$ cat src/rtl/tx_byte_fifo.sv
// Show-ahead byte FIFO feeding the tx serialiser in the bit-clock domain.
// A start threshold or flush opens a burst; the burst closes when the FIFO drains.
module tx_byte_fifo #(
  parameter int ADDR_W      = 4,
  parameter int START_LEVEL = 4
) (
  input  logic              clk_bit,
  input  logic              rst,
  input  logic [7:0]        wr_data,
  input  logic              wr_en,
  input  logic              flush,
  input  logic              read_enable,
  output logic [7:0]        d_out,
  output logic              d_out_valid,
  output logic              full,
  output logic [ADDR_W:0]   count,
  output logic              overflow,
  output logic              underrun,
  input  logic              clear_status
);

  localparam int              DEPTH     = 1 << ADDR_W;
  localparam logic [ADDR_W:0] DEPTH_CNT = (ADDR_W + 1)'(DEPTH);
  localparam logic [ADDR_W:0] START_CNT = (ADDR_W + 1)'(START_LEVEL);
  localparam logic [ADDR_W:0] ONE_CNT   = (ADDR_W + 1)'(1);
  localparam logic [ADDR_W-1:0] ONE_PTR = ADDR_W'(1);

  typedef enum logic {
    S_WAIT,
    S_STREAM
  } state_t;

  logic [7:0]        mem [DEPTH];

  state_t            state_q, state_d;
  logic [ADDR_W-1:0] wr_ptr_q, wr_ptr_d;
  logic [ADDR_W-1:0] rd_ptr_q, rd_ptr_d;
  logic [ADDR_W:0]   count_q, count_d;
  logic              full_q, full_d;
  logic              overflow_q, overflow_d;
  logic              underrun_q, underrun_d;

  logic              pop;
  logic              push;
  logic              push_rejected;
  logic              valid;

  // Output is gated so d_out reads 8'h00 whenever nothing is on offer.
  always_comb begin
    valid         = (state_q == S_STREAM) && (count_q != '0);
    pop           = read_enable && valid;
    push          = wr_en && (!full_q || pop);
    push_rejected = wr_en && full_q && !pop;
  end

  always_comb begin
    wr_ptr_d = wr_ptr_q;
    rd_ptr_d = rd_ptr_q;
    count_d  = count_q;
    if (push) begin
      wr_ptr_d = wr_ptr_q + ONE_PTR;
    end
    if (pop) begin
      rd_ptr_d = rd_ptr_q + ONE_PTR;
    end
    if (push && !pop) begin
      count_d = count_q + ONE_CNT;
    end else if (pop && !push) begin
      count_d = count_q - ONE_CNT;
    end
    full_d = (count_d == DEPTH_CNT);
  end

  // Transitions look at the post-edge occupancy so the burst opens one cycle after the threshold push.
  always_comb begin
    state_d = state_q;
    case (state_q)
      S_WAIT: begin
        if ((count_d >= START_CNT) || (flush && (count_d != '0))) begin
          state_d = S_STREAM;
        end
      end
      S_STREAM: begin
        if (count_d == '0) begin
          state_d = S_WAIT;
        end
      end
      default: state_d = S_WAIT;
    endcase
  end

  // Sticky flags: a set event in the same cycle as clear_status wins.
  always_comb begin
    overflow_d = clear_status ? 1'b0 : overflow_q;
    underrun_d = clear_status ? 1'b0 : underrun_q;
    if (push_rejected) begin
      overflow_d = 1'b1;
    end
    if ((state_q == S_STREAM) && (count_q == '0) && read_enable) begin
      underrun_d = 1'b1;
    end
  end

  always_ff @(posedge clk_bit or negedge rst) begin
    if (!rst) begin
      state_q    <= S_WAIT;
      wr_ptr_q   <= '0;
      rd_ptr_q   <= '0;
      count_q    <= '0;
      full_q     <= 1'b0;
      overflow_q <= 1'b0;
      underrun_q <= 1'b0;
    end else begin
      state_q    <= state_d;
      wr_ptr_q   <= wr_ptr_d;
      rd_ptr_q   <= rd_ptr_d;
      count_q    <= count_d;
      full_q     <= full_d;
      overflow_q <= overflow_d;
      underrun_q <= underrun_d;
    end
  end

  // Storage is deliberately left unreset.
  always_ff @(posedge clk_bit) begin
    if (push) begin
      mem[wr_ptr_q] <= wr_data;
    end
  end

  always_comb begin
    d_out       = valid ? mem[rd_ptr_q] : 8'h00;
    d_out_valid = valid;
    full        = full_q;
    count       = count_q;
    overflow    = overflow_q;
    underrun    = underrun_q;
  end

endmodule

$ cat config.mk
export PLATFORM = asap7
export DESIGN_NAME = tx_byte_fifo
export DESIGN_NICKNAME = d
export VERILOG_FILES = /design/src/rtl/tx_byte_fifo.sv
export SDC_FILE = /design/constraint.sdc
export NUM_CORES = 1
export LEC_CHECK = 0
export BUFFER_PORTS_ARGS = -buffer_cell BUFx2_ASAP7_75t_R
export CORE_MARGIN = 1.2
export CORE_UTILIZATION = 45
export CORNER = WC
export DETAILED_ROUTE_END_ITERATION = 6
export HOLD_SLACK_MARGIN = 2.0
export PLACE_DENSITY = 0.66
export SLEW_MARGIN = 5
export SYNTH_ARGS = -nofsm -noshare
export SYNTH_HDL_FRONTEND = slang
export SYNTH_SLANG_ARGS = --single-unit
$ cat constraint.sdc
# times in ps, capacitances in fF
create_clock -name clk_bit -period 1052 [get_ports clk_bit]
set_input_delay 157.8 -clock clk_bit [delete_from_list [all_inputs] [get_ports clk_bit]]
set_output_delay 157.8 -clock clk_bit [all_outputs]
set_load 1 [all_outputs]
Yosys cells after proc, flatten, opt, wreduce, memory -nomap -nowiden
Memories as Yosys holds them, arrays and structs flattened.
Index checks and enable logic that the tools add are counted.
{"block": "classes", "magnitude_cmp": 1, "n_eq_ne": 1, "reduce_logical": 21, "n_mux": 11, "addsub": 4, "n_bitwise": 1}
{"operator": "1-bit logical AND", "count": 10}
{"operator": "5-bit logical NOT", "count": 2}
{"operator": "5-bit two-way mux", "count": 2}
{"operator": "5-bit nonzero test", "count": 2}
{"operator": "4-bit by 1-bit adder with 4-bit output, second input constant", "count": 2}
{"operator": "8-bit two-way mux", "count": 1}
{"operator": "1-bit two-way mux", "count": 7}
{"operator": "5-bit by 1-bit adder with 5-bit output, second input constant", "count": 1}
{"operator": "5-bit equality test, second input constant", "count": 1}
{"operator": "5-bit by 3-bit >= comparator with 1-bit output, second input constant", "count": 1}
{"operator": "5-bit by 1-bit subtractor with 5-bit output, second input constant", "count": 1}
{"operator": "2-bit nonzero test", "count": 2}
{"operator": "1-bit logical NOT", "count": 3}
{"operator": "1-bit logical OR", "count": 2}
{"operator": "1-bit one-hot mux with 2 select lines", "count": 1}
{"operator": "1-bit NOT", "count": 1}
{"block": "totals", "register_bits": 17, "inputBits": 14, "out_inout_bits": 17, "mem_count": 1, "ram_bits": 128}
{"name": "mem", "words": 16, "width": 8, "read_ports": 1, "rd_clocked_by_memory_dff": 0, "wr": 1, "line": "33", "rtl": "logic [7:0] mem [DEPTH];"}

Longest topological paths before layout
Gate-level depths: netlist of the first run.
{"block": "depth", "ltp_word": 14, "ltp_mapped": 9, "mapped_depth_nobuf": 5}

Least setup slack after synthesis of the first run
OpenSTA, ideal clock, no wires.
{"block": "synth_path", "path_kind": "register to output", "start": "register rd_ptr_q[0]", "end": "output d_out[6]", "path_slack_ps": 515.9, "n_path_buf": 3, "path_stages_with_launch": 9, "arrival_time_ps": 378.3, "path_cell_list": "DFFASRHQNx1 > BUFx2 > BUFx2 > BUFx3 > NAND2x1 > OA211x2 > OA21x2 > AO21x1 > AO21x1"}
{"block": "synth_via", "elab_chain_cells": 2}
{"element": "start, declared", "line": "37", "rtl": "logic [ADDR_W-1:0] rd_ptr_q, rd_ptr_d;"}
{"element": "start signal, assigned", "line": "116", "rtl": "rd_ptr_q <= rd_ptr_d;"}
{"element": "memory 16 x 8 bit"}
{"element": "8-bit two-way mux", "line": "132", "rtl": "d_out = valid ? mem[rd_ptr_q] : 8'h00;"}
{"element": "end, declared", "line": "13", "rtl": "output logic [7:0] d_out,"}
No other way between the ends.

Final worst setup path of the first run
{"block": "layout_path", "start": "register rd_ptr_q[0]", "end": "output d_out[0]"}
Same word-level chain as after synthesis.

==> results of run 1 <==
[kinds of logic after synthesis]
| logic type | after synthesis | synth area share (%) |
|---|---|---|
| buf+inv | 156 | 11.0 |
| other cells | 1 | 0.0407 |
| simple gates | 275 | 23.2 |
| flops | 145 | 40.7 |
| compound gates | 239 | 23.5 |
| xor+xnor | 10 | 1.49 |
[layout make-up]
type | instances | area (um2) | area share (%)
Clock buffer | 25 | 4.36 | 3.94
Clock inverter | 7 | 0.598 | 0.540
Inverter | 84 | 3.67 | 3.32
Tap cell | 112 | 3.27 | 2.95
Multi-Input combinational cell | 524 | 51.8 | 46.7
Tie cell | 17 | 0.744 | 0.671
Sequential cell | 145 | 43.8 | 39.5
Timing Repair Buffer | 34 | 2.57 | 2.32
[stage by stage]
stage | util [%] | setup WS, ps
global placement | 45.5 | 431
CTS | 47.6 | 290
finish | 47.6 | 274
floorplan | - | 516
detailed placement | 45.5 | 424
global route | 47.6 | 259
[flip-flops by register name, indices dropped and copies added, names as in the netlist]
register and count:
mem 128, count 5, rd_ptr_q 4, wr_ptr_q 4, full 1, overflow 1, state_q 1, underrun 1
[critical path, cell delays in order, from the launching register on]
cell and delay (ps):
DFFASRHQNx1 115, BUFx5 99, NAND2x1 33, OA211x2 67
OA21x2 39, AO21x1 39, AO21x1 34, BUFx2 31
[where the power goes]
part           internal (W)  switching [W]  total (W)
Clock             0.0000678      0.0000495   0.000117
Combinational      0.000198       0.000145   0.000344
Sequential         0.000246      0.0000539   0.000301
[routing by layer]
layer  routed length (um)  GRT usage [%]
M7                      0              0
M6                      0              0
M5                     35           1.83
M4                    126           1.67
M3                    933           14.3
M2                    881           18.8
[placed cells by master (no fill, tap or decap), types with 4 or more instances in the layout]
| master | n |
|---|---|
| DFFHQNx1 | 128 |
| INVx1 | 84 |
| INVx3 | 4 |
| OA21x2 | 138 |
| OA211x2 | 57 |
| AND2x2 | 9 |
| TIEHIx1 | 17 |
| DFFASRHQNx1 | 17 |
| OR4x1 | 9 |
| AND3x1 | 12 |
| AO21x1 | 34 |
| XNOR2x2 | 8 |
| BUFx10 | 17 |
| NAND2x1 | 184 |
| OR3x1 | 33 |
| BUFx2 | 35 |
| OR4x2 | 4 |
| NOR2x1 | 10 |
| OR5x2 | 4 |
[worst max-delay path by stage]
stage                             from        to  slack (ps)  cells past startpoint
2_1_floorplan  rd_ptr_q[0]$_DFFE_PN0P_  d_out[6]         516                      8
3_3_place_gp   rd_ptr_q[0]$_DFFE_PN0P_  d_out[0]         431                      7
3_5_place_dp   rd_ptr_q[0]$_DFFE_PN0P_  d_out[0]         424                      7
4_1_cts        rd_ptr_q[0]$_DFFE_PN0P_  d_out[0]         290                      7
5_1_grt        rd_ptr_q[0]$_DFFE_PN0P_  d_out[1]         259                      7
6_report       rd_ptr_q[0]$_DFFE_PN0P_  d_out[0]         274                      7
==> flow_summary.html, run 1 <==
<table>
<tr><th>Metric</th><th>Value</th></tr>
<tr><th colspan="2">Power</th></tr>
<tr><td>Maximum vdd ir drop</td><td>2.26 mV</td></tr>
<tr><td>Total power consumption of the routed design</td><td>between 0.0007 and 0.0008 W</td></tr>
<tr><td>Leakage</td><td>approximately 1200 nW</td></tr>
<tr><td>Cell Pwr Density</td><td>about 6900 nW/um2</td></tr>
<tr><th colspan="2">Critical path</th></tr>
<tr><td>Reg2Reg Capture Point</td><td>mem[0][6]$_DFFE_PP_</td></tr>
<tr><td>Cells on worst reg2reg path</td><td>5</td></tr>
<tr><td>Category of the worst setup path launch point</td><td>flip-flop</td></tr>
<tr><td>Worst reg-to-reg setup slack</td><td>~500 ps</td></tr>
<tr><td>Required time of the critical path</td><td>slightly below 900 ps</td></tr>
<tr><td>Worst reg2reg path startpoint</td><td>count[0]$_DFF_PN0_</td></tr>
<tr><td>Kind of end point of the critical path</td><td>output pin</td></tr>
<tr><td>Largest fanout on the critical path</td><td>60</td></tr>
<tr><td>CP arrival</td><td>approximately 620 ps</td></tr>
<tr><td>Category of the critical setup timing path</td><td>flip-flop to output pin</td></tr>
<tr><th colspan="2">Routing</th></tr>
<tr><td>Vias</td><td>a little under 7,000</td></tr>
<tr><td>Post-detailed-route wirelength per cell</td><td>roughly 2.1 um</td></tr>
<tr><td>Count of TritonRoute iterations in the first routing pass</td><td>3</td></tr>
<tr><td>Via density per instance</td><td>about 7.2</td></tr>
<tr><td>Violation count after the first detailed-route iteration</td><td>230</td></tr>
<tr><td>Number of nets with antenna violations after routing</td><td>0</td></tr>
<tr><td>Number of DRC violations after detailed routing</td><td>0</td></tr>
<tr><td>Post-detailed-routing wire length</td><td>1980 um</td></tr>
<tr><th colspan="2">Clock network</th></tr>
<tr><td>CTS sink cnt</td><td>between 100 and 150</td></tr>
<tr><td>Number of CTS-inserted buffers</td><td>17</td></tr>
<tr><td>H-tree levels</td><td>4</td></tr>
<tr><td>Clock root buffer</td><td>BUFx4</td></tr>
<tr><td>Clock tree from TritonCTS</td><td>built</td></tr>
<tr><td>CTS hold repair buffers</td><td>0</td></tr>
<tr><td>Number of post-CTS setup repair buffers</td><td>0</td></tr>
<tr><td>Clock latency reported for the late side of the worst-skew pair</td><td>around 120 ps</td></tr>
<tr><td>Post-cts gate resize count</td><td>0</td></tr>
<tr><td>Maximum number of buffers from clock root to sink</td><td>2</td></tr>
<tr><td>Clock slew seen by the registers of the worst setup and hold paths</td><td>approximately 23 ps</td></tr>
<tr><th colspan="2">Status</th></tr>
<tr><td>Run status</td><td>finished clean</td></tr>
<tr><th colspan="2">GRT</th></tr>
<tr><td>Wire length of the first global-routing pass</td><td>a little over 3000 um</td></tr>
<tr><td>GRT Residual Overflow</td><td>0</td></tr>
<tr><td>Pin count of the biggest net entering global routing</td><td>between 60 and 70</td></tr>
<tr><td>Global Route Usage Sum</td><td>between 7 and 8%</td></tr>
<tr><td>Vias in the first global route</td><td>5,847</td></tr>
<tr><th colspan="2">Placed design</th></tr>
<tr><td>Count of buffers from port buffering</td><td>30</td></tr>
<tr><td>Placer congestion estimate</td><td>between 0.5 and 0.6</td></tr>
<tr><td>Half-perimeter wire length of the detailed placement result</td><td>about 1300 um</td></tr>
<tr><td>DP Area</td><td>around 110 um2</td></tr>
<tr><td>Number of placed instances, taps included</td><td>916</td></tr>
<tr><th colspan="2">Synthesis</th></tr>
<tr><td>Gate Count Post-Synth</td><td>slightly above 800</td></tr>
<tr><td>Total standard cell area after synthesis</td><td>107 um2</td></tr>
<tr><td>Total of flip-flops plus latches after synthesis</td><td>145</td></tr>
<tr><td>Biggest area consumer among synthesized cells</td><td>DFFHQNx1</td></tr>
<tr><td>Top cells by instance count after synthesis</td><td>184 x NAND2x1, 138 x OA21x2, 128 x DFFHQNx1</td></tr>
<tr><td>Sequential share of the synthesized area</td><td>about 41%</td></tr>
<tr><td>Unique masters post-synth</td><td>37</td></tr>
<tr><td>Yosys synthesis warning count</td><td>1</td></tr>
<tr><td>Commonest register cell after synthesis</td><td>DFFHQNx1</td></tr>
<tr><td>Post-synth top area share</td><td>a little over a third</td></tr>
<tr><td>Synth async-reset ratio</td><td>a little under an eighth</td></tr>
<tr><td>Post-synthesis average cell area</td><td>roughly 0.13 um2</td></tr>
<tr><td>Library cell with the highest instance count after synthesis</td><td>NAND2x1</td></tr>
<tr><td>Cells taking the most area after synthesis</td><td>DFFHQNx1 35%, NAND2x1 15%, OA21x2 13%, OA211x2 6.2%, DFFASRHQNx1 6.0%</td></tr>
<tr><th colspan="2">Cells and area</th></tr>
<tr><td>Share of layout cells above drive strength 1</td><td>a little over a third</td></tr>
<tr><td>Fill cells</td><td>approximately 1,200</td></tr>
<tr><td>Final std cells w/o fill</td><td>about 950</td></tr>
<tr><td>Synth-to-Final Area Change</td><td>3.07%</td></tr>
<tr><td>Summed area of non-filler cells in the final layout</td><td>approximately 110 um2</td></tr>
<tr><td>Number of diodes added for antenna fixing</td><td>0</td></tr>
<tr><td>Final net count</td><td>837</td></tr>
<tr><th colspan="2">Job</th></tr>
<tr><td>Reported max-cap violation count</td><td>0</td></tr>
<tr><th colspan="2">Floorplanning</th></tr>
<tr><td>Initial core utilization</td><td>a little under half</td></tr>
<tr><td>Placement row count</td><td>56</td></tr>
<tr><td>Height of the die</td><td>about 18 um</td></tr>
<tr><td>Width of the die</td><td>17.9 um</td></tr>
<tr><td>Number of top-level design ports</td><td>31</td></tr>
<tr><td>Overall die area</td><td>around 320 um2</td></tr>
<tr><td>Core Footprint</td><td>~230 um2</td></tr>
<tr><th colspan="2">Timing</th></tr>
<tr><td>Maximum achievable frequency</td><td>about 1300 MHz</td></tr>
<tr><td>Final Max Slew Viols</td><td>0</td></tr>
<tr><td>Final critical-path required period</td><td>about 780 ps</td></tr>
<tr><td>Share of the clock period used by the worst path</td><td>between 70% and 80%</td></tr>
<tr><td>Number of failing hold endpoints at the final stage</td><td>0</td></tr>
<tr><td>Worst-case clock skew</td><td>8.70 ps</td></tr>
<tr><td>Slew at the pin closest to its max-slew limit</td><td>between 200 and 250 ps</td></tr>
<tr><td>Unrepaired setup endpoints after global routing</td><td>no</td></tr>
<tr><td>Slew margin rel.</td><td>24.3%</td></tr>
<tr><td>Aggregate negative setup slack</td><td>0 ps</td></tr>
<tr><td>Final setup violation count</td><td>0</td></tr>
<tr><td>Hold slack</td><td>49.5 ps</td></tr>
<tr><th colspan="2">Worst hold path</th></tr>
<tr><td>Hold Crit Class</td><td>input port to asynchronous set/reset pin</td></tr>
</table>
No activity file was read; power rests on OpenSTA's default activity.
==> inputs of run 2 (changes only) <==
- clock period: 1052 -> 780 ps (I/O delays scaled with it)
==> run 2 against run 1 <==
Setup slack got worse by 230 ps. Die area unchanged. Wire length increased by 5.4%. Cell area increased by 1.7%. Critical endpoint is now d_out[3].
==> flow_summary.html, run 2 (synthesis gave the netlist of run 1 again) <==
<table>
<tr><th>Metric</th><th>Value</th></tr>
<tr><th colspan="2">Status</th></tr>
<tr><td>Run status</td><td>finished clean</td></tr>
<tr><th colspan="2">GRT</th></tr>
<tr><td>Vias in the first global route</td><td>6,023 (+3.0%)</td></tr>
<tr><td>Wire length of the first global-routing pass</td><td>3220 um (+5.3%)</td></tr>
<tr><td>Pin count of the biggest net entering global routing</td><td>74 (+7.2%)</td></tr>
<tr><td>GRT Residual Overflow</td><td>0 (unchanged)</td></tr>
<tr><td>Global Route Usage Sum</td><td>8.00% (+0.52 points)</td></tr>
<tr><th colspan="2">Timing</th></tr>
<tr><td>Maximum achievable frequency</td><td>about 1400 MHz</td></tr>
<tr><td>PnR worst setup slack</td><td>43.1 ps (-231 ps)</td></tr>
<tr><td>Share of the clock period used by the worst path</td><td>between 90% and 100%</td></tr>
<tr><td>Slew margin rel.</td><td>5.66% (-19 points)</td></tr>
<tr><td>Unrepaired setup endpoints after global routing</td><td>no</td></tr>
<tr><td>Final critical-path required period</td><td>between 700 and 800 ps</td></tr>
<tr><td>Slew at the pin closest to its max-slew limit</td><td>302 ps (+59.7 ps)</td></tr>
<tr><td>Final Max Slew Viols</td><td>0 (unchanged)</td></tr>
<tr><td>Number of failing hold endpoints at the final stage</td><td>0 (unchanged)</td></tr>
<tr><td>Worst-case clock skew</td><td>8.13 ps (-0.563 ps)</td></tr>
<tr><td>Final setup violation count</td><td>0 (unchanged)</td></tr>
<tr><td>Aggregate negative setup slack</td><td>0 ps (unchanged)</td></tr>
<tr><th colspan="2">Critical path</th></tr>
<tr><td>Kind of end point of the critical path</td><td>output pin</td></tr>
<tr><td>Largest fanout on the critical path</td><td>73 (+22%)</td></tr>
<tr><td>Category of the critical setup timing path</td><td>flip-flop to output pin</td></tr>
<tr><td>Critical path capture point</td><td>d_out[3]</td></tr>
<tr><td>Beginning of the critical path</td><td>rd_ptr_q[0]$_DFFE_PN0P_</td></tr>
<tr><td>Cells on worst reg2reg path</td><td>5 (unchanged)</td></tr>
<tr><td>Worst reg2reg path startpoint</td><td>count[0]$_DFF_PN0_</td></tr>
<tr><td>CP arrival</td><td>620 ps (about the same)</td></tr>
<tr><td>Worst reg-to-reg setup slack</td><td>239 ps (-273 ps)</td></tr>
<tr><td>Required time of the critical path</td><td>663 ps (-231 ps)</td></tr>
<tr><td>Category of the worst setup path launch point</td><td>flip-flop</td></tr>
<tr><td>Reg2Reg Capture Point</td><td>mem[0][0]$_DFFE_PP_</td></tr>
<tr><th colspan="2">Power</th></tr>
<tr><td>Cell Pwr Density</td><td>9600 nW/um2 (+39%)</td></tr>
<tr><td>Leakage</td><td>1200 nW (+4.0%)</td></tr>
<tr><td>Maximum vdd ir drop</td><td>3.40 mV (+50%)</td></tr>
<tr><th colspan="2">Placed design</th></tr>
<tr><td>Placer congestion estimate</td><td>0.536 (-3.8%)</td></tr>
<tr><td>Post-place setup slack</td><td>211 ps (-214 ps)</td></tr>
<tr><td>Half-perimeter wire length of the detailed placement result</td><td>1320 um (+3.2%)</td></tr>
<tr><td>Count of buffers from port buffering</td><td>30 (unchanged)</td></tr>
<tr><th colspan="2">Cells and area</th></tr>
<tr><td>Commonest cells after routing, fill and taps aside</td><td>184 x NAND2x1, 138 x OA21x2, 128 x DFFHQNx1, 84 x INVx1, 57 x OA211x2</td></tr>
<tr><td>Final net count</td><td>838 (+0.12%)</td></tr>
<tr><td>Max FFs per register</td><td>128 (unchanged)</td></tr>
<tr><td>Most frequent standard cell in the layout excluding fill and tap cells</td><td>NAND2x1</td></tr>
<tr><td>Share of layout cells above drive strength 1</td><td>35.6% (+0.077 points)</td></tr>
<tr><td>Register bank with the most flops</td><td>mem</td></tr>
<tr><td>Number of diodes added for antenna fixing</td><td>0 (unchanged)</td></tr>
<tr><td>Synth-to-Final Area Change</td><td>4.80%</td></tr>
<tr><th colspan="2">Clock network</th></tr>
<tr><td>Clock tree from TritonCTS</td><td>built</td></tr>
<tr><td>Clock slew seen by the registers of the worst setup and hold paths</td><td>25 ps (+2 ps)</td></tr>
<tr><td>Clock latency reported for the late side of the worst-skew pair</td><td>125 ps (about the same)</td></tr>
<tr><td>Post-cts gate resize count</td><td>0 (unchanged)</td></tr>
<tr><td>Number of post-CTS setup repair buffers</td><td>0 (unchanged)</td></tr>
<tr><td>Maximum number of buffers from clock root to sink</td><td>2 (unchanged)</td></tr>
<tr><td>Number of CTS-inserted buffers</td><td>17 (unchanged)</td></tr>
<tr><td>CTS hold repair buffers</td><td>0 (unchanged)</td></tr>
<tr><td>Clock root buffer</td><td>BUFx4</td></tr>
<tr><td>CTS sink cnt</td><td>145 (unchanged)</td></tr>
<tr><td>H-tree levels</td><td>4 (unchanged)</td></tr>
<tr><th colspan="2">Routing</th></tr>
<tr><td>Violation count after the first detailed-route iteration</td><td>207 (-10%)</td></tr>
<tr><td>Highest metal layer with signal wires</td><td>M5</td></tr>
<tr><td>Via density per instance</td><td>7.21 (about the same)</td></tr>
<tr><td>Number of nets with antenna violations after routing</td><td>0 (unchanged)</td></tr>
<tr><td>Post-detailed-routing wire length</td><td>2080 um (+5.4%)</td></tr>
<tr><td>Count of TritonRoute iterations in the first routing pass</td><td>4 (+1)</td></tr>
<tr><td>Vias</td><td>6,847 (+0.10%)</td></tr>
<tr><td>Wire length on M2</td><td>920 um (+4.4%)</td></tr>
<tr><td>M3 Routed Length</td><td>963 um (+3.2%)</td></tr>
<tr><td>Post-detailed-route wirelength per cell</td><td>2.19 um (+5.3%)</td></tr>
<tr><td>M4 wire len</td><td>150 um (+19%)</td></tr>
<tr><td>Number of DRC violations after detailed routing</td><td>0 (unchanged)</td></tr>
<tr><th colspan="2">Floorplanning</th></tr>
<tr><td>Initial core utilization</td><td>46.2% (unchanged)</td></tr>
<tr><td>Width of the die</td><td>17.9 um (unchanged)</td></tr>
<tr><td>Number of top-level design ports</td><td>31 (unchanged)</td></tr>
<tr><td>Placement row count</td><td>56 (unchanged)</td></tr>
<tr><td>Height of the die</td><td>17.9 um (unchanged)</td></tr>
<tr><td>Overall die area</td><td>319 um2 (unchanged)</td></tr>
<tr><td>Core Footprint</td><td>233 um2 (unchanged)</td></tr>
<tr><th colspan="2">Job</th></tr>
<tr><td>Reported max-cap violation count</td><td>0 (unchanged)</td></tr>
<tr><th colspan="2">Worst hold path</th></tr>
<tr><td>Hold Crit Class</td><td>input port to asynchronous set/reset pin</td></tr>
</table>
-- run 2: stage by stage --
stage               total power (W)  util (%)  hold slack [ps]  instance area [um2]  instances
finish                      0.00108      48.4             9.79                  113        949
floorplan                  0.000830         -             88.8                  108        842
CTS                         0.00108      48.4             11.1                  113        949
detailed placement         0.000875      45.5             96.9                  106        917
global route                0.00112      48.4             6.92                  113        949
global placement           0.000874      45.5             97.0                  106        917
-- run 2: worst max-delay path: stages (launching register included) --
cell and delay [ps]:
DFFASRHQNx1 95, BUFx5 72, OA211x2 101, OR3x1 53, AND3x1 29, AO21x1 37, BUFx2 34
-- run 2: area by class of cell --
cell class | count | area, um2
fill | 1174 | 120
multi-input combinational | 524 | 51.8
tie | 17 | 0.744
inverter | 84 | 3.67
tap | 112 | 3.27
clock buffer | 24 | 5.96
sequential | 145 | 43.8
timing repair buffer | 35 | 2.61
clock inverter | 8 | 0.816
-- run 2: worst min path at each step --
| stage | endpoint | slack [ps] | depth (start not counted) |
|---|---|---|---|
| 2_1_floorplan | count[0]$_DFF_PN0_ | 89 | 0 |
| 3_5_place_dp | mem[5][1]$_DFFE_PP_ | 97 | 2 |
| 3_3_place_gp | mem[12][1]$_DFFE_PP_ | 97 | 2 |
| 4_1_cts | rd_ptr_q[2]$_DFFE_PN0P_ | 11 | 1 |
| 5_1_grt | rd_ptr_q[2]$_DFFE_PN0P_ | 7 | 1 |
| 6_report | rd_ptr_q[2]$_DFFE_PN0P_ | 10 | 1 |
-- run 2: routing by layer --
layer / track usage (%) / vias up
M1: - / 2713
M3: 14.9 / 301
M2: 20.2 / 3792
M5: 2.24 / 0
M6: 0 / 0
M7: 0 / -
M4: 1.92 / 41
-- run 2: power breakdown --
group          switching (W)  internal (W)  leakage [nW]
logic               0.000202      0.000269           595
clock network      0.0000744      0.000134           142
registers          0.0000688      0.000332           459
==> inputs of run 3 (changes only) <==
- CORE_ASPECT_RATIO: unset -> 0.6
- clock period: 780 -> 785 ps (I/O delays scaled with it)
==> run 3 against run 2 <==
Sequential share of layout area increased by 0.72 points. Flip-flop and latch count unchanged. Power is 4.9% lower. Setup slack worse by 6.3 ps. Largest power group unchanged. First-iteration DRC count shrank 27%. Largest cell class unchanged. Hold slack gained 15 ps. Clock power is 21% lower. Global-route usage decreased by 0.47 points. Cell area decreased by 1.8%. Cell count shrank 2.5%. Die area up 0.77%. Critical path depth increased by 1.
==> flow_summary.html, run 3 (synthesis gave the netlist of run 1 again) <==
<table>
<tr><th>Metric</th><th>Value</th></tr>
<tr><th colspan="2">Status</th></tr>
<tr><td>Run status</td><td>finished clean</td></tr>
<tr><th colspan="2">Power</th></tr>
<tr><td>Relative contribution of the clock network to total power</td><td>16.2% (-3.1 points)</td></tr>
<tr><td>Cell internal power dissipation</td><td>0.000696 W (-5.4%)</td></tr>
<tr><td>Maximum vdd ir drop</td><td>3.44 mV (+1.2%)</td></tr>
<tr><td>Switch share</td><td>32.3% (+0.37 points)</td></tr>
<tr><td>Leakage</td><td>1160 nW (-2.9%)</td></tr>
<tr><td>Part of the total power dissipated in sequential elements</td><td>39.0% (+1.9 points)</td></tr>
<tr><td>Power spent charging and discharging nets</td><td>0.000332 W (-3.8%)</td></tr>
<tr><td>Cell Pwr Density</td><td>9300 nW/um2 (-3.1%)</td></tr>
<tr><td>Fraction of power consumed by combinational cells</td><td>44.8% (+1.2 points)</td></tr>
<tr><th colspan="2">Timing</th></tr>
<tr><td>Final Max Slew Viols</td><td>0 (unchanged)</td></tr>
<tr><td>Number of failing hold endpoints at the final stage</td><td>0 (unchanged)</td></tr>
<tr><td>Maximum achievable frequency</td><td>around 1300 MHz</td></tr>
<tr><td>Final setup violation count</td><td>0 (unchanged)</td></tr>
<tr><td>Unrepaired setup endpoints after global routing</td><td>no</td></tr>
<tr><td>Final critical-path required period</td><td>about 750 ps</td></tr>
<tr><td>Aggregate negative setup slack</td><td>0 ps (unchanged)</td></tr>
<tr><td>Share of the clock period used by the worst path</td><td>between 90% and 100%</td></tr>
<tr><td>Slew at the pin closest to its max-slew limit</td><td>246 ps (-56.2 ps)</td></tr>
<tr><td>Slew margin rel.</td><td>23.2% (+18 points)</td></tr>
<tr><td>Worst-case clock skew</td><td>8.22 ps (+0.0910 ps)</td></tr>
<tr><th colspan="2">Placed design</th></tr>
<tr><td>Number of placed instances, taps included</td><td>892 (-2.7%)</td></tr>
<tr><td>Count of buffers from port buffering</td><td>30 (unchanged)</td></tr>
<tr><td>DP Area</td><td>105 um2 (-0.58%)</td></tr>
<tr><td>Placer congestion estimate</td><td>0.528 (-1.6%)</td></tr>
<tr><td>Half-perimeter wire length of the detailed placement result</td><td>1290 um (-2.2%)</td></tr>
<tr><th colspan="2">Floorplanning</th></tr>
<tr><td>Initial core utilization</td><td>46.6% (+0.40 points)</td></tr>
<tr><td>Number of top-level design ports</td><td>31 (unchanged)</td></tr>
<tr><td>Placement row count</td><td>43 (-23%)</td></tr>
<tr><td>Overall die area</td><td>321 um2 (+0.77%)</td></tr>
<tr><td>Core Footprint</td><td>231 um2 (-0.85%)</td></tr>
<tr><td>Height of the die</td><td>14.4 um (-20%)</td></tr>
<tr><td>Width of the die</td><td>22.3 um (+25%)</td></tr>
<tr><th colspan="2">GRT</th></tr>
<tr><td>Wire length of the first global-routing pass</td><td>3100 um (-3.7%)</td></tr>
<tr><td>Pin count of the biggest net entering global routing</td><td>54 (-27%)</td></tr>
<tr><td>GRT Residual Overflow</td><td>0 (unchanged)</td></tr>
<tr><td>Global Route Usage Sum</td><td>7.53% (-0.47 points)</td></tr>
<tr><td>Vias in the first global route</td><td>5,870 (-2.5%)</td></tr>
<tr><th colspan="2">Cells and area</th></tr>
<tr><td>Number of diodes added for antenna fixing</td><td>0 (unchanged)</td></tr>
<tr><td>Max FFs per register</td><td>128 (unchanged)</td></tr>
<tr><td>Register bank with the most flops</td><td>mem</td></tr>
<tr><td>Final net count</td><td>840 (+0.24%)</td></tr>
<tr><td>Share of layout cells above drive strength 1</td><td>35.8% (+0.15 points)</td></tr>
<tr><td>Synth-to-Final Area Change</td><td>2.89%</td></tr>
<tr><td>Final std cells w/o fill</td><td>925 (-2.5%)</td></tr>
<tr><td>Fill cells</td><td>1,175 (+0.085%)</td></tr>
<tr><td>Summed area of non-filler cells in the final layout</td><td>111 um2 (-1.8%)</td></tr>
<tr><td>Most frequent standard cell in the layout excluding fill and tap cells</td><td>NAND2x1</td></tr>
<tr><td>Commonest cells after routing, fill and taps aside</td><td>184 x NAND2x1, 138 x OA21x2, 128 x DFFHQNx1, 84 x INVx1, 57 x OA211x2</td></tr>
<tr><th colspan="2">Critical path</th></tr>
<tr><td>Category of the critical setup timing path</td><td>flip-flop to output pin</td></tr>
<tr><td>Required time of the critical path</td><td>667 ps (+4 ps)</td></tr>
<tr><td>CP arrival</td><td>630 ps (+11 ps)</td></tr>
<tr><td>CP Cell Sequence</td><td>BUFx5 &gt; NAND2x1 &gt; OA211x2 &gt; OA21x2 &gt; AO21x1 &gt; AO21x1 &gt; BUFx2</td></tr>
<tr><td>Worst path most repeated cell</td><td>AO21x1</td></tr>
<tr><td>Worst reg-to-reg setup slack</td><td>248 ps (+9 ps)</td></tr>
<tr><td>Library cell contributing the largest single delay on the critical path</td><td>DFFASRHQNx1</td></tr>
<tr><td>Category of cells accounting for the largest share of critical-path delay</td><td>compound AO/OA/AOI/OAI gates</td></tr>
<tr><td>Largest fanout on the critical path</td><td>53 (-27%)</td></tr>
<tr><td>Largest incremental delay on the critical path</td><td>146 ps (+45 ps)</td></tr>
<tr><td>CP bufs+invs</td><td>2 (unchanged)</td></tr>
<tr><td>Kind of end point of the critical path</td><td>output pin</td></tr>
<tr><td>Category of the worst setup path launch point</td><td>flip-flop</td></tr>
<tr><th colspan="2">Clock network</th></tr>
<tr><td>Post-cts gate resize count</td><td>0 (unchanged)</td></tr>
<tr><td>Clock latency reported for the late side of the worst-skew pair</td><td>127 ps (+2 ps)</td></tr>
<tr><td>Clock slew seen by the registers of the worst setup and hold paths</td><td>24 ps (about the same)</td></tr>
<tr><td>Number of CTS-inserted buffers</td><td>17 (unchanged)</td></tr>
<tr><td>Maximum number of buffers from clock root to sink</td><td>2 (unchanged)</td></tr>
<tr><td>Clock tree from TritonCTS</td><td>built</td></tr>
<tr><td>CTS sink cnt</td><td>145 (unchanged)</td></tr>
<tr><td>Clock root buffer</td><td>BUFx4</td></tr>
<tr><td>H-tree levels</td><td>4 (unchanged)</td></tr>
<tr><td>Number of post-CTS setup repair buffers</td><td>0 (unchanged)</td></tr>
<tr><th colspan="2">Routing</th></tr>
<tr><td>Number of nets with antenna violations after routing</td><td>0 (unchanged)</td></tr>
<tr><td>Count of TritonRoute iterations in the first routing pass</td><td>5 (+1)</td></tr>
<tr><td>Number of DRC violations after detailed routing</td><td>0 (unchanged)</td></tr>
<tr><td>Violation count after the first detailed-route iteration</td><td>152 (-27%)</td></tr>
<tr><td>Vias</td><td>6,924 (+1.1%)</td></tr>
<tr><td>Post-detailed-route wirelength per cell</td><td>2.11 um (-3.8%)</td></tr>
<tr><td>Post-detailed-routing wire length</td><td>1950 um (-6.2%)</td></tr>
<tr><td>Via density per instance</td><td>7.49 (+3.7%)</td></tr>
<tr><th colspan="2">Worst hold path</th></tr>
<tr><td>Hold Crit Class</td><td>input port to flip-flop</td></tr>
<tr><th colspan="2">Job</th></tr>
<tr><td>Reported max-cap violation count</td><td>0 (unchanged)</td></tr>
</table>
[run 3: repair_timing]
action / 4_1_cts / 5_1_grt
setup endpoints to repair: 0 / 0
hold buffers: 0 / 1
hold endpoints to repair: 0 / 3
[run 3: worst paths after layout]
path / from / endpoint / cells after the start
max: rd_ptr_q[0]$_DFFE_PN0P_ / d_out[2] / 7
min: clear_status / overflow$_DFFE_PN0P_ / 3
max reg2reg: count[0]$_DFF_PN0_ / mem[2][1]$_DFFE_PP_ / 5
min reg2reg: mem[9][7]$_DFFE_PP_ / mem[9][7]$_DFFE_PP_ / 2
max in group asynchronous: rst / rd_ptr_q[1]$_DFFE_PN0P_ / 2
min in group asynchronous: rst / wr_ptr_q[0]$_DFFE_PN0P_ / 2
[run 3: stage by stage]
stage | utilization (%) | hold slack [ps] | worst slack [ps] | power [W]
after floorplan | - | 89.5 | 289 | 0.000825
after global placement | 45.6 | 97.1 | 183 | 0.000867
after detailed placement | 45.6 | 96.9 | 177 | 0.000867
after CTS | 47.9 | 4.31 | 37.8 | 0.00103
after global routing | 47.9 | 18.1 | 7.50 | 0.00107
final | 47.9 | 24.8 | 36.8 | 0.00103
[run 3: metal layers]
| metal | wire (um) | vias to the layer above | GRT usage [%] |
|---|---|---|---|
| M7 | 0 | - | 0 |
| M4 | 149 | 42 | 2.50 |
| M5 | 34 | 0 | 1.88 |
| M3 | 793 | 307 | 12.3 |
| M2 | 976 | 3858 | 20.5 |
| M6 | 0 | 0 | 0 |
| M1 | - | 2717 | - |
[run 3: worst register-to-register path: cells and delay by family (launching register included)]
family | cells | stage delay [ps]
flip-flops | 1 | 127
AO/OA/AOI/OAI | 2 | 109
AND/OR/NAND/NOR | 3 | 280
[run 3: layout make-up]
cell class | count | area [um2] | area share (%)
clock inverters | 5 | 0.437 | 0.396
inverters | 84 | 3.67 | 3.32
well taps | 86 | 2.51 | 2.27
repair buffers | 37 | 2.83 | 2.56
clock buffers | 27 | 4.83 | 4.37
multi-input cells | 524 | 51.8 | 46.8
flip-flops and latches | 145 | 43.8 | 39.6
tie cells | 17 | 0.744 | 0.673
[run 3: power groups by stage]
stage	clock network [W]	registers (W)	logic, W
6_report	0.000166	0.000402	0.000461
5_1_grt	0.000174	0.000408	0.000488
4_1_cts	0.000168	0.000402	0.000463
3_5_place_dp	0	0.000407	0.000461
3_3_place_gp	0	0.000408	0.000459
2_1_floorplan	0	0.000395	0.000430
